File: config.mk
export PLATFORM = asap7
export DESIGN_NAME = alu_seq
export DESIGN_NICKNAME = d
export VERILOG_FILES = /design/src/rtl/alu_seq.sv
export SDC_FILE = /design/constraint.sdc
export NUM_CORES = 1
export LEC_CHECK = 0
export ABC_CLOCK_PERIOD_IN_PS = 1520
export BUFFER_PORTS_ARGS = -buffer_cell BUFx2_ASAP7_75t_R
export CORE_UTILIZATION = 25
export CORNER = WC
export CTS_BUF_LIST = BUFx4_ASAP7_75t_R BUFx8_ASAP7_75t_R BUFx16f_ASAP7_75t_R
export DETAILED_ROUTE_END_ITERATION = 8
export SKIP_LAST_GASP = 1
export SLEW_MARGIN = 20
export SYNTH_ARGS = -nofsm -noshare
export SYNTH_HDL_FRONTEND = slang
export SYNTH_SLANG_ARGS = --single-unit
File: constraint.sdc
# times in ps, capacitances in fF
create_clock -name clk -period 1520 [get_ports clk]
set_input_delay 304 -clock clk [delete_from_list [all_inputs] [get_ports clk]]
set_output_delay 304 -clock clk [all_outputs]
set_load 5 [all_outputs]
File: src/rtl/alu_seq.sv
// alu_seq: per-lane sequential ALU for a compute core.
//
// Single-cycle ops cover ADD, SUB, MUL, AND, OR and XOR, the NZP compare,
// and DIV/REM by zero. DIV/REM with a nonzero divisor run on a restoring
// divider that takes DATA_W cycles. All outputs are registered. done pulses
// for one cycle each time alu_out/overflow/nzp update.
//
// Ports:
//   clk         rising-edge clock
//   reset       synchronous, active-high reset
//   enable      lane (thread) active
//   core_state  core pipeline state; issue is allowed only in EXEC_STATE
//   opcode      000 ADD, 001 SUB, 010 MUL, 011 DIV, 100 REM, 101 AND, 110 OR, 111 XOR
//   output_mux  1 = compare (NZP) result; opcode ignored
//   rs, rt      operands A and B
//   alu_out     registered result
//   nzp         registered {N,Z,P} from the last compare
//   overflow    carry/borrow/product-overflow/divide-by-zero flag of the last op
//   busy        divider running; issues are dropped while high
//   done        one-cycle pulse when the results update
module alu_seq #(
   parameter int unsigned               DATA_W     = 8,
   parameter int unsigned               STATE_W    = 3,
   parameter logic [STATE_W-1:0]        EXEC_STATE = 3'b101,
   parameter bit                        SIGNED_CMP = 1'b0
) (
   input  logic                clk,
   input  logic                reset,
   input  logic                enable,
   input  logic [STATE_W-1:0]  core_state,
   input  logic [2:0]          opcode,
   input  logic                output_mux,
   input  logic [DATA_W-1:0]   rs,
   input  logic [DATA_W-1:0]   rt,
   output logic [DATA_W-1:0]   alu_out,
   output logic [2:0]          nzp,
   output logic                overflow,
   output logic                busy,
   output logic                done
);

   localparam int unsigned CNT_W = $clog2(DATA_W + 1);

   localparam logic [2:0] OpAdd = 3'b000;
   localparam logic [2:0] OpSub = 3'b001;
   localparam logic [2:0] OpMul = 3'b010;
   localparam logic [2:0] OpDiv = 3'b011;
   localparam logic [2:0] OpRem = 3'b100;
   localparam logic [2:0] OpAnd = 3'b101;
   localparam logic [2:0] OpOr  = 3'b110;
   localparam logic [2:0] OpXor = 3'b111;

   typedef enum logic {StIdle, StDivide} state_e;

   state_e              state_q, state_d;
   logic [DATA_W-1:0]   alu_out_q, alu_out_d;
   logic [2:0]          nzp_q, nzp_d;
   logic                overflow_q, overflow_d;
   logic                busy_q, busy_d;
   logic                done_q, done_d;
   // Divider datapath: quo_q starts as the dividend and fills with quotient bits.
   logic [DATA_W-1:0]   quo_q, quo_d;
   logic [DATA_W-1:0]   rem_q, rem_d;
   logic [DATA_W-1:0]   dvsr_q, dvsr_d;
   logic [CNT_W-1:0]    cnt_q, cnt_d;
   logic                op_rem_q, op_rem_d;

   logic                  issue;
   logic [DATA_W:0]       sum;
   logic [DATA_W-1:0]     diff;
   logic [2*DATA_W-1:0]   prod;
   logic                  cmp_lt, cmp_gt, cmp_eq;
   logic [2:0]            cmp_nzp;
   logic [DATA_W:0]       rem_shift;
   logic [DATA_W:0]       rem_diff;
   logic [DATA_W:0]       rem_step;
   logic                  rem_fits;
   logic [DATA_W-1:0]     quo_step;
   logic                  unused_rem_msb;

   assign issue = enable && (core_state == EXEC_STATE) && (state_q == StIdle);

   assign sum  = {1'b0, rs} + {1'b0, rt};
   assign diff = rs - rt;
   assign prod = {{DATA_W{1'b0}}, rs} * {{DATA_W{1'b0}}, rt};

   always_comb begin
      if (SIGNED_CMP) begin
         cmp_lt = $signed(rs) < $signed(rt);
         cmp_gt = $signed(rs) > $signed(rt);
      end else begin
         cmp_lt = rs < rt;
         cmp_gt = rs > rt;
      end
   end
   assign cmp_eq  = (rs == rt);
   assign cmp_nzp = {cmp_lt, cmp_eq, cmp_gt};

   // One restoring step: shift in the next dividend bit, subtract if it fits.
   assign rem_shift = {rem_q, quo_q[DATA_W-1]};
   assign rem_diff  = rem_shift - {1'b0, dvsr_q};
   assign rem_fits  = rem_shift >= {1'b0, dvsr_q};
   assign rem_step  = rem_fits ? rem_diff : rem_shift;
   assign quo_step  = {quo_q[DATA_W-2:0], rem_fits};
   // After a restoring step the remainder is below the divisor, so its MSB is 0.
   assign unused_rem_msb = rem_step[DATA_W];

   always_comb begin
      state_d    = state_q;
      alu_out_d  = alu_out_q;
      nzp_d      = nzp_q;
      overflow_d = overflow_q;
      busy_d     = busy_q;
      done_d     = 1'b0;
      quo_d      = quo_q;
      rem_d      = rem_q;
      dvsr_d     = dvsr_q;
      cnt_d      = cnt_q;
      op_rem_d   = op_rem_q;

      unique case (state_q)
         StIdle: begin
            if (issue) begin
               done_d = 1'b1;
               if (output_mux) begin
                  alu_out_d  = {{(DATA_W-3){1'b0}}, cmp_nzp};
                  nzp_d      = cmp_nzp;
                  overflow_d = 1'b0;
               end else begin
                  unique case (opcode)
                     OpAdd: begin
                        alu_out_d  = sum[DATA_W-1:0];
                        overflow_d = sum[DATA_W];
                     end
                     OpSub: begin
                        alu_out_d  = diff;
                        overflow_d = rs < rt;
                     end
                     OpMul: begin
                        alu_out_d  = prod[DATA_W-1:0];
                        overflow_d = |prod[2*DATA_W-1:DATA_W];
                     end
                     OpDiv, OpRem: begin
                        if (rt == '0) begin
                           alu_out_d  = (opcode == OpRem) ? rs : '0;
                           overflow_d = 1'b1;
                        end else begin
                           // Result arrives after DATA_W divider steps.
                           done_d   = 1'b0;
                           state_d  = StDivide;
                           busy_d   = 1'b1;
                           quo_d    = rs;
                           rem_d    = '0;
                           dvsr_d   = rt;
                           cnt_d    = CNT_W'(DATA_W);
                           op_rem_d = (opcode == OpRem);
                        end
                     end
                     OpAnd: begin
                        alu_out_d  = rs & rt;
                        overflow_d = 1'b0;
                     end
                     OpOr: begin
                        alu_out_d  = rs | rt;
                        overflow_d = 1'b0;
                     end
                     OpXor: begin
                        alu_out_d  = rs ^ rt;
                        overflow_d = 1'b0;
                     end
                     default: begin
                        alu_out_d = alu_out_q;
                     end
                  endcase
               end
            end
         end
         StDivide: begin
            quo_d = quo_step;
            rem_d = rem_step[DATA_W-1:0];
            cnt_d = cnt_q - CNT_W'(1);
            if (cnt_q == CNT_W'(1)) begin
               state_d    = StIdle;
               busy_d     = 1'b0;
               done_d     = 1'b1;
               overflow_d = 1'b0;
               alu_out_d  = op_rem_q ? rem_step[DATA_W-1:0] : quo_step;
            end
         end
         default: begin
            state_d = StIdle;
         end
      endcase
   end

   always_ff @(posedge clk) begin
      if (reset) begin
         state_q    <= StIdle;
         alu_out_q  <= '0;
         nzp_q      <= '0;
         overflow_q <= 1'b0;
         busy_q     <= 1'b0;
         done_q     <= 1'b0;
         quo_q      <= '0;
         rem_q      <= '0;
         dvsr_q     <= '0;
         cnt_q      <= '0;
         op_rem_q   <= 1'b0;
      end else begin
         state_q    <= state_d;
         alu_out_q  <= alu_out_d;
         nzp_q      <= nzp_d;
         overflow_q <= overflow_d;
         busy_q     <= busy_d;
         done_q     <= done_d;
         quo_q      <= quo_d;
         rem_q      <= rem_d;
         dvsr_q     <= dvsr_d;
         cnt_q      <= cnt_d;
         op_rem_q   <= op_rem_d;
      end
   end

   assign alu_out  = alu_out_q;
   assign nzp      = nzp_q;
   assign overflow = overflow_q;
   assign busy     = busy_q;
   assign done     = done_q;

endmodule

Word level (Yosys, flattened, before mapping)
Index checks and enable logic that the tools add are counted.

word-level totals
  register bits = 44
  input bits = 26
  output and inout port bits = 14
  logic and storage cells = 100

cells by class
  $add $sub $neg = 4
  multiply operators = 1
  magnitude comparators = 3
  equal/unequal tests = 16
  multiplexer cells = 47
  bitwise logic cells = 6
  reductions and logical operators = 12

operators by type and width
  cell                                                 number
  2-to-1 mux 8 bit                                     15
  one-hot mux 8 bit (7 select lines)                   1
  one-hot mux 8 bit (2 select lines)                   3
  2-to-1 mux 1 bit                                     18
  multiplier 8 x 8 -> 16 bit                           1
  2-to-1 mux 4 bit                                     4
  subtractor 8 bit                                     2
  equality test 3 bit, second input constant           5
  AND reduction 5 bit                                  2
  adder 8 x 8 -> 9 bit                                 1
  >= comparator 9 x 8 -> 1 bit                         1
  AND 8 bit                                            1
  equality test 8 bit                                  1
  > comparator 8 bit                                   1
  logical NOT 8 bit                                    1
  less-than comparator 8 bit                           1
  bitwise OR 8 bit                                     1
  one-hot mux 1 bit (2 select lines)                   4
  one-hot mux 4 bit (2 select lines)                   1
  OR reduction 8 bit                                   1
  bitwise XOR 8 bit                                    1
  equality test 3 x 2 -> 1 bit, second input constant  2
  != test 2 bit, second input constant                 3
  AND reduction 3 bit                                  2
  other kinds (12)                                     16

Longest topological paths before layout
Gate-level depths: netlist of the first run.

  depth in word-level cells = 7
  depth in mapped cells = 19
  depth with buffers taken out = 18

Worst setup path before layout of the first run
No wires, ideal clock.

  path type = input to register
  from = in rt[4]
  to = reg overflow_q (netlist: overflow)
  setup time = 30.0 ps
  data arrival time = 1225.9 ps
  data required time = 1490.0 ps
  path slack = 264.1 ps
  cell stages on the path = 19
  buffers on the path = 2
  cells stage by stage = BUFx2 BUFx2 NAND2x1 FAx1 FAx1 XOR2x2 FAx1 INVx1 FAx1 INVx1 FAx1 MAJx2 MAJx2 XNOR2x2 AND5x1 OA211x2 OA211x2 OA221x2 OAI21x1

on the way
  longest elaborated chain between the ends = 6
  elaborated cells on any way between the ends = 11
  those cells by class = add/sub (1); mul (1); order compare (1); eq/ne (1); mux (4); reduce/logical (3)

RTL lines
  element                             RTL line  RTL
  from (decl)                         34        input logic [DATA_W-1:0] rt,
  multiplier 8 x 8 -> 16 bit          85        assign prod = {{DATA_W{1'b0}}, rs} * {{DATA_W{1'b0}}, rt};
  OR reduction 8 bit                  141       overflow_d = |prod[2*DATA_W-1:DATA_W];
  one-hot mux 1 bit (5 select lines)  130       unique case (opcode)
  2-to-1 mux 1 bit                    125       if (output_mux) begin
  2-to-1 mux 1 bit                    123       if (issue) begin
  one-hot mux 1 bit (2 select lines)  121       unique case (state_q)
  to (signal assigned)                213       overflow_q <= overflow_d;
  to (decl)                           58        logic overflow_q, overflow_d;

Parallel ways exist; a longest one is shown, timed or not. The select of a mux whose other input is x is not followed.
A chain may end at the register's enable or synchronous reset.

Worst setup path after layout of the first run
  from = in rs[0]
  to = reg overflow_q (netlist: overflow)

on the way
  longest elaborated chain between the ends = 6
  elaborated cells on any way between the ends = 8
  those cells by class = add/sub (1); mul (1); order compare (1); mux (4); reduce/logical (1)

RTL lines
  element                                 RTL line  RTL
  from (decl)                             33        input logic [DATA_W-1:0] rs,
  multiplier 8 x 8 -> 16 bit              85
  OR reduction 8 bit                      141
  one-hot mux 1 bit (5 select lines) (*)  130
  2-to-1 mux 1 bit (*)                    125
  2-to-1 mux 1 bit (*)                    123
  one-hot mux 1 bit (2 select lines) (*)  121

Every way passes the cells marked *; elsewhere a longest branch is shown, timed or not. The select of a mux whose other input is x is not followed.

==> impl_metrics.toml, run 1 <==
[status]
status = "completed"

[place]
post_dp_cell_area_um2 = 82.1
dp_slack_ps = 226
hpwl_mm = 1.33
dp.cells = 804
io_buffers = 39
gp_congestion = 0.566

[clock_network]
worstSkewPairLatency_ps = 86
cts_num_sinks = 44
postCtsSetupRepairBufs = 0
clock_path_buffers = 2
numCtsBuffers = 5
cts-root-buf = "BUFx4"
cts_tree = "built"
cts_hold_buf = 0
ctsResizeCount = 0
htreeDepth = 2
clk_pin_slew_worst_paths_ps = 42

[route]
wl_per_cell_um = 2.14
first_pass_iters = 4
drt_first_iter_violations = 157
drc = 0
wl_m4_um = 126
route.m3.wl_um = 845
wirelength_m2_um = 704
vias = 5626
vias_per_cell = 6.93
antenna_left = 0
postRouteWirelength_mm = 1.74

[yosys]
syn_avg_cell_area_um2 = 0.116
synth_cell_types = 47
netlist_instances = 691
synth_area_um2 = 80.2
ys.warnings.count = 1
syn-num-nets = 760
synthFlopType = "DFFHQNx1"
ys_ff_latch = 44
ys_seq_area_share_pct = 16.0
synthArstFlopShare_pct = 0

[timing]
worstMarginPinSlew_ps = 228
period_share_pct = 78.9
rsz0062_at_grt = "false"
hold-worst-slack_ps = 86.3
timing.fmax_ghz = 0.834
finalSetupViolCount = 0
layout_min_cycle_time_ps = 1199
final.setup_skew_ps = 6.16
fin_ws_ps = 321
hold_viol = 0
tns_ps = 0
timing.max_slew.rel_slack_pct = 28.9
maxSlewViolCount = 0

[pwr]
total_power_uw = 114
powerDensity_nw_per_um2 = 1370
vdd_drop_max_uv = 504
p_leak_nw = 957

[grt]
grt_overflow = 0
grt_use_total_pct = 5.44
grt_pass1_wl_mm = 2.72
grt_max_degree = 29
first_global_vias = 5180

[worst_hold_path]
hold_class = "flop to flop"

[die]
initial_core_util_pct = 25.2
io-pin-count = 40
die_w_um = 19.9
dieArea_um2 = 396
design.core.area_um2 = 319
chipHeight_um = 19.9
rows = 66

[critical_path]
worstPathCellList = "BUFx2, AND2x2, AND3x1, FAx1, XNOR2x2, FAx1, FAx1, FAx1, INVx1, FAx1, MAJx2, MAJx2, XNOR2x2, AND5x1, OA211x2, OA211x2, OA221x2, OAI21x1"
end_kind = "flop"
crit_slowest_cell = "FAx1"
setup.worst_path.start_class = "input port"
worst_path_most_repeated_cell = "FAx1"
cp_data_arrival_time_ps = 1263
worstPathRequired_ps = 1583
crit_fanout = 12
critPathTopFamily = "adder cells"
critPathBufInv = 2
max_stage_delay_ps = 85
worstSetupPathType = "input port to flop"

[layout]
drive_above_1_share_pct = 42.1
final_core_util_pct = 26.1
diodes = 0
fin_nets = 748
design_area_um2 = 83.2
syn2layout_area_growth_pct = 3.71
final_cells = 812

[job]
maxCapViolations = 0
-- cell usage in the layout, fill, tap and decap left out, types with 14 or more instances in the layout --
master,count
MAJx2,28
XOR2x2,14
NOR2x1,24
OR3x1,14
OA21x2,35
OA211x2,28
AND3x1,26
DFFHQNx1,44
AO21x1,29
FAx1,43
AND2x2,67
XNOR2x2,41
BUFx2,43
INVx1,102
NAND2x1,44
-- power breakdown --
group / total [mW] / switching, mW / internal, mW / leakage [nW]
clock network: 0.0200 / 0.00919 / 0.0108 / 20.3
registers: 0.0276 / 0.000217 / 0.0273 / 111
logic: 0.0661 / 0.0314 / 0.0339 / 826
total: 0.114 / 0.0408 / 0.0720 / 957
-- cell usage after synthesis, drive strengths merged (3+ instances only) --
master | count | share of area (%)
AOI21 | 7 | 1.0
AND3 | 26 | 2.8
AOI22 | 4 | 0.73
DFFHQN | 44 | 16
AND2 | 68 | 7.5
OAI21 | 7 | 1.0
XOR2 | 15 | 3.0
OA211 | 28 | 4.1
NOR2 | 24 | 2.6
INV | 106 | 6.0
MAJ | 28 | 4.6
NAND2 | 44 | 4.8
AO22 | 9 | 1.5
XNOR2 | 47 | 9.5
AO32 | 4 | 0.58
OR4 | 3 | 0.38
AND5 | 3 | 0.44
BUF | 62 | 6.4
AO21 | 29 | 3.2
OR3 | 14 | 1.5
AND4 | 7 | 0.89
FA | 43 | 11
OR2 | 9 | 0.98
AO221 | 9 | 1.6
OA21 | 35 | 4.5
-- layout make-up --
class	count	area, um2
sequential	44	12.8
clock buffer	8	1.11
timing repair buffer	43	3.13
fill	1427	235
tap	132	3.85
multi-input combinational	479	57.5
inverter	106	4.78
-- cells by family (layout without fill, tap and decap cells) --
family,Yosys count,after routing,synth area share [%]
AND/OR/NAND/NOR,202,202,22.7
AO/OA/AOI/OAI,144,144,20.9
adder cells (fa/ha/maj),71,71,15.5
flip-flops,44,44,16.0
buffers and inverters,168,157,12.3
XOR/XNOR,62,62,12.5
-- flip-flops by register name, summed over array words and instances (netlist names) --
signal	cells
state_q	1
busy	1
nzp	3
overflow	1
op_rem_q	1
done	1
rem_q	8
cnt_q	4
dvsr_q	8
quo_q	8
alu_out	8
-- per-layer routing --
metal | part of all wire (%) | vias up | GRT usage [%]
M1 | - | 2125 | -
M2 | 41 | 3229 | 13.0
M3 | 49 | 243 | 10.8
M4 | 7.3 | 29 | 1.20
M5 | 3.5 | 0 | 1.41
M6 | 0 | 0 | 0
M7 | 0 | - | 0
-- final timing paths --
check             cells after the start    endpoint  slack [ps]     start
setup / recovery                     18    overflow         321     rs[0]
hold / removal                        1      nzp[1]          86    nzp[1]
setup reg to reg                     18  alu_out[4]         653  quo_q[7]
hold reg to reg                       1      nzp[1]          86    nzp[1]
Power figures use the tool's default switching activity.
==> inputs of run 2 (changes only) <==
- ABC_CLOCK_PERIOD_IN_PS: 1520 -> 1240
- clock period: 1520 -> 1240 ps (I/O delays scaled with it)
==> run 2 against run 1 <==
Effect of this change:
- utilization up 0.27 points
- sequential power up 23%
- clock skew up 0.30 ps
- register-to-register slack worse by 260 ps
- hold slack worse by 0.66 ps
- power up 20%
- cell count up 1.7%
- global-route usage about the same
- sequential share of layout area down 0.16 points
- die area unchanged
- highest routed layer unchanged
==> impl_metrics.toml, run 2 (same netlist as run 1, synthesis figures left out) <==
[status]
status = "completed"

[critical_path]
cp_data_arrival_time_ps = 1178
r2r-end = "alu_out[4]"
crit_path_start = "rs[2]"
r2r_setup_slack_ps = 389
crit_fanout = 12
rr_startpoint = "quo_q[7]"
r2r_cells = 18
worstSetupEndpoint = "overflow"
worstPathRequired_ps = 1303
setup.worst_path.start_class = "input port"
worstSetupPathType = "input port to flop"
end_kind = "flop"

[clock_network]
clk_pin_slew_worst_paths_ps = 37
numCtsBuffers = 5
clock_path_buffers = 2
cts-root-buf = "BUFx4"
cts_num_sinks = 44
cts_hold_buf = 0
htreeDepth = 2
ctsResizeCount = 0
worstSkewPairLatency_ps = 85
cts_tree = "built"
postCtsSetupRepairBufs = 0

[layout]
fillerInstances = 1489
final-seq-area_um2 = 12.8
syn2layout_area_growth_pct = 4.76
multi_input_area_um2 = 57.5
layout_common_cells = "INVx1, AND2x2, BUFx2"
drive_above_1_share_pct = 43.2
fin_nets = 763
layout.cells.most_common = "INVx1"
final_cells = 826
diodes = 0

[grt]
grt_pass1_wl_mm = 2.72
grt_max_degree = 29
grt_use_total_pct = 5.43
first_global_vias = 5191
grt_overflow = 0

[timing]
period_share_pct = 89.8
finalSetupViolCount = 0
rsz0062_at_grt = "false"
timing.max_slew.rel_slack_pct = 30.8
timing.fmax_ghz = 0.898
final.setup_skew_ps = 6.46
layout_min_cycle_time_ps = 1114
hold_viol = 0
worstMarginPinSlew_ps = 221
fin_ws_ps = 126
tns_ps = 0
maxSlewViolCount = 0

[pwr]
pwr-share-comb_pct = 60.0
powerDensity_nw_per_um2 = 1620
p_sw_share_pct = 36.6
p_leak_nw = 966
clock_power_share_pct = 15.1
vdd_drop_max_uv = 488
pwr-share-seq_pct = 24.9
p_sw_uw = 49.9
internal_power_uw = 85.4

[place]
dp.cells = 819
io_buffers = 39
dp_slack_ps = 27.8
hpwl_mm = 1.40
gp_congestion = 0.555

[route]
antenna_left = 0
vias_per_cell = 6.95
vias = 5744
postRouteWirelength_mm = 1.76
first_pass_iters = 4
drc = 0
wl_per_cell_um = 2.14
drt_first_iter_violations = 169

[die]
io-pin-count = 40
initial_core_util_pct = 25.2
design.core.area_um2 = 319
die_w_um = 19.9
chipHeight_um = 19.9
dieArea_um2 = 396
rows = 66

[worst_hold_path]
hold_class = "flop to flop"

[job]
maxCapViolations = 0
-- run 2: cell count changes in the layout (fill, tap and decap cells not counted), sizes merged --
cell	delta
BUF	+14
-- run 2: how the worst min path moves through the flow --
stage	cells after the start	start	end	slack [ps]
global route	1	nzp[1]	nzp[1]	90
finish	1	nzp[1]	nzp[1]	86
detailed placement	1	nzp[1]	nzp[1]	86
CTS	1	nzp[1]	nzp[1]	86
floorplan	1	nzp[1]	nzp[1]	83
global placement	1	nzp[1]	nzp[1]	86
-- run 2: through the flow --
step | instance area (um2) | hold slack (ps) | total power, mW | utilization, %
after CTS | 84.0 | 86.2 | 0.137 | 26.4
final | 84.0 | 85.6 | 0.136 | 26.4
after global placement | 83.1 | 86.4 | 0.117 | 26.1
after detailed placement | 83.1 | 86.1 | 0.117 | 26.1
after global routing | 84.0 | 89.7 | 0.142 | 26.4
after floorplan | 80.2 | 82.6 | 0.110 | -
-- run 2: layout make-up --
type	count	area share (%)
repair buffers	58	5.03
inverters	106	5.69
flip-flops and latches	44	15.3
well taps	132	4.58
multi-input cells	479	68.4
clock buffers	7	1.02
-- run 2: power by group through the flow --
stage	combinational, mW	sequential [mW]	clock [mW]
detailed placement	0.0821	0.0353	0
global placement	0.0815	0.0353	0
finish	0.0818	0.0339	0.0206
CTS	0.0822	0.0339	0.0208
floorplan	0.0745	0.0352	0
global route	0.0859	0.0339	0.0219
-- run 2: routing by layer --
| layer | GRT usage, % | routed length (um) |
|---|---|---|
| M7 | 0 | 0 |
| M3 | 11.1 | 876 |
| M4 | 0.958 | 127 |
| M6 | 0 | 0 |
| M5 | 1.09 | 43 |
| M2 | 13.1 | 716 |
-- run 2: worst max-delay path, stage by stage --
cell	delay, ps
BUFx2	51
NAND2x1	32
FAx1	53
FAx1	121
XOR2x2	71
FAx1	65
INVx1	29
FAx1	50
INVx1	35
FAx1	55
MAJx2	57
MAJx2	38
XNOR2x2	54
AND5x1	36
OA211x2	53
OA211x2	58
OA221x2	51
OAI21x1	19
==> inputs of run 3 (changes only) <==
- PLACE_DENSITY: default -> 0.46
==> run 3 against run 2 <==
Effect of this change:
- clock-buffer cell count is 1 higher
- combinational power hardly changed
- first-iteration DRC count is 18% lower
- global-route usage is 0.45 points higher
- wire length is 6.7% higher
- largest cell class unchanged
- maximum frequency is 0.30% lower
- power is 0.37% higher
==> impl_metrics.toml, run 3 (same netlist as run 1, synthesis figures left out) <==
[die]
rows = 66
chipHeight_um = 19.9
die_w_um = 19.9
design.core.area_um2 = 319
dieArea_um2 = 396
io-pin-count = 40
initial_core_util_pct = 25.2

[layout]
diodes = 0
syn2layout_area_growth_pct = 4.98
fillerInstances = 1508
layout_common_cells = "INVx1, AND2x2, BUFx2"
design_area_um2 = 84.2
layout.cells.most_common = "INVx1"
fin_nets = 765
drive_above_1_share_pct = 43.5

[critical_path]
worst-path-stages = 18
worst_path_most_repeated_cell = "FAx1"
r2r_cells = 18
max_stage_delay_ps = 88
end_kind = "flop"
crit_fanout = 8
worstPathCellList = "BUFx2, AND2x2, AND3x1, FAx1, XNOR2x2, FAx1, FAx1, FAx1, INVx1, FAx1, MAJx2, MAJx2, XNOR2x2, AND5x1, OA211x2, OA211x2, OA221x2, OAI21x1"
worstPathRequired_ps = 1304
crit_slowest_cell = "FAx1"
cp_data_arrival_time_ps = 1181
setup.worst_path.start_class = "input port"
critPathTopFamily = "adder cells"
worstSetupPathType = "input port to flop"
critPathBufInv = 2

[clock_network]
numCtsBuffers = 5
htreeDepth = 2
clock_path_buffers = 2
cts_tree = "built"
ctsResizeCount = 0
clk_pin_slew_worst_paths_ps = 38
postCtsSetupRepairBufs = 0
worstSkewPairLatency_ps = 85
cts-root-buf = "BUFx4"
cts_num_sinks = 44
cts_hold_buf = 0

[place]
io_buffers = 39
gp_congestion = 0.535
hpwl_mm = 1.49
post_dp_cell_area_um2 = 83.3

[timing]
hold-worst-slack_ps = 88.0
period_share_pct = 90.1
tns_ps = 0
hold_viol = 0
finalSetupViolCount = 0
worstMarginPinSlew_ps = 228
rsz0062_at_grt = "false"
layout_min_cycle_time_ps = 1117
final.setup_skew_ps = 4.70
maxSlewViolCount = 0
timing.max_slew.rel_slack_pct = 28.9
timing.fmax_ghz = 0.895

[route]
antenna_left = 0
wirelength_m2_um = 792
vias_per_cell = 6.82
first_pass_iters = 3
wl_per_cell_um = 2.27
postRouteWirelength_mm = 1.88
drt_first_iter_violations = 139
wl_m4_um = 104
drc = 0
vias = 5655
route.m3.wl_um = 938

[grt]
grt_overflow = 0
grt_use_total_pct = 5.88
grt_max_degree = 30
first_global_vias = 5287
grt_pass1_wl_mm = 2.89

[pwr]
vdd_drop_max_uv = 558
p_leak_nw = 968
total_power_uw = 137
powerDensity_nw_per_um2 = 1630

[status]
status = "completed"

[worst_hold_path]
hold_path_depth = 1
hold_class = "flop to flop"

[job]
maxCapViolations = 0
[run 3: cell types whose count changed in the layout (fill, tap and decap cells not counted), sizes merged]
| cell | previous run | this run |
|---|---|---|
| BUF | 65 | 68 |
[run 3: worst paths after layout]
path              startpoint         end  slack, ps
hold / removal        nzp[1]      nzp[1]         88
hold reg to reg       nzp[1]      nzp[1]         88
setup reg to reg    quo_q[7]  alu_out[4]        385
setup / recovery       rt[2]    overflow        123
[run 3: through the flow]
step / instances / util [%] / worst slack, ps
6_report: 829 / 26.4 / 123
5_1_grt: 829 / 26.4 / 78.7
4_1_cts: 829 / 26.4 / 120
3_5_place_dp: 821 / 26.2 / 22.5
3_3_place_gp: 821 / 26.2 / 34.6
2_1_floorplan: 691 / - / 40.1
[run 3: report_power, final]
| group | internal [mW] | switching [mW] |
|---|---|---|
| Clock | 0.0101 | 0.0111 |
| Sequential | 0.0335 | 0.000258 |
| Combinational | 0.0420 | 0.0389 |
| Total | 0.0855 | 0.0503 |
[run 3: final cells by class]
cell class | count | area, um2 | share of cell area, %
multi-input cells | 479 | 57.5 | 68.3
flip-flops and latches | 44 | 12.8 | 15.2
inverters | 106 | 4.78 | 5.68
repair buffers | 60 | 4.37 | 5.20
well taps | 132 | 3.85 | 4.57
clock buffers | 8 | 0.889 | 1.06
[run 3: metal layers]
layer | part of all wire (%) | global-route usage [%]
M2 | 42 | 13.9
M3 | 50 | 12.1
M4 | 5.5 | 1.11
M5 | 2.5 | 1.34
M6 | 0 | 0
M7 | 0 | 0
[run 3: worst reg2reg max path: stages, from the launching register on]
cell and delay [ps]:
DFFHQNx1 89, INVx1 27, NOR2x1 24, FAx1 29
INVx1 26, FAx1 44, MAJx2 60, MAJx2 46
MAJx2 45, MAJx2 45, FAx1 60, NAND2x1 74
AND2x2 56, XNOR2x2 50, NOR2x1 17, AO21x1 40
AO21x1 32, AO21x1 35, OA211x2 53
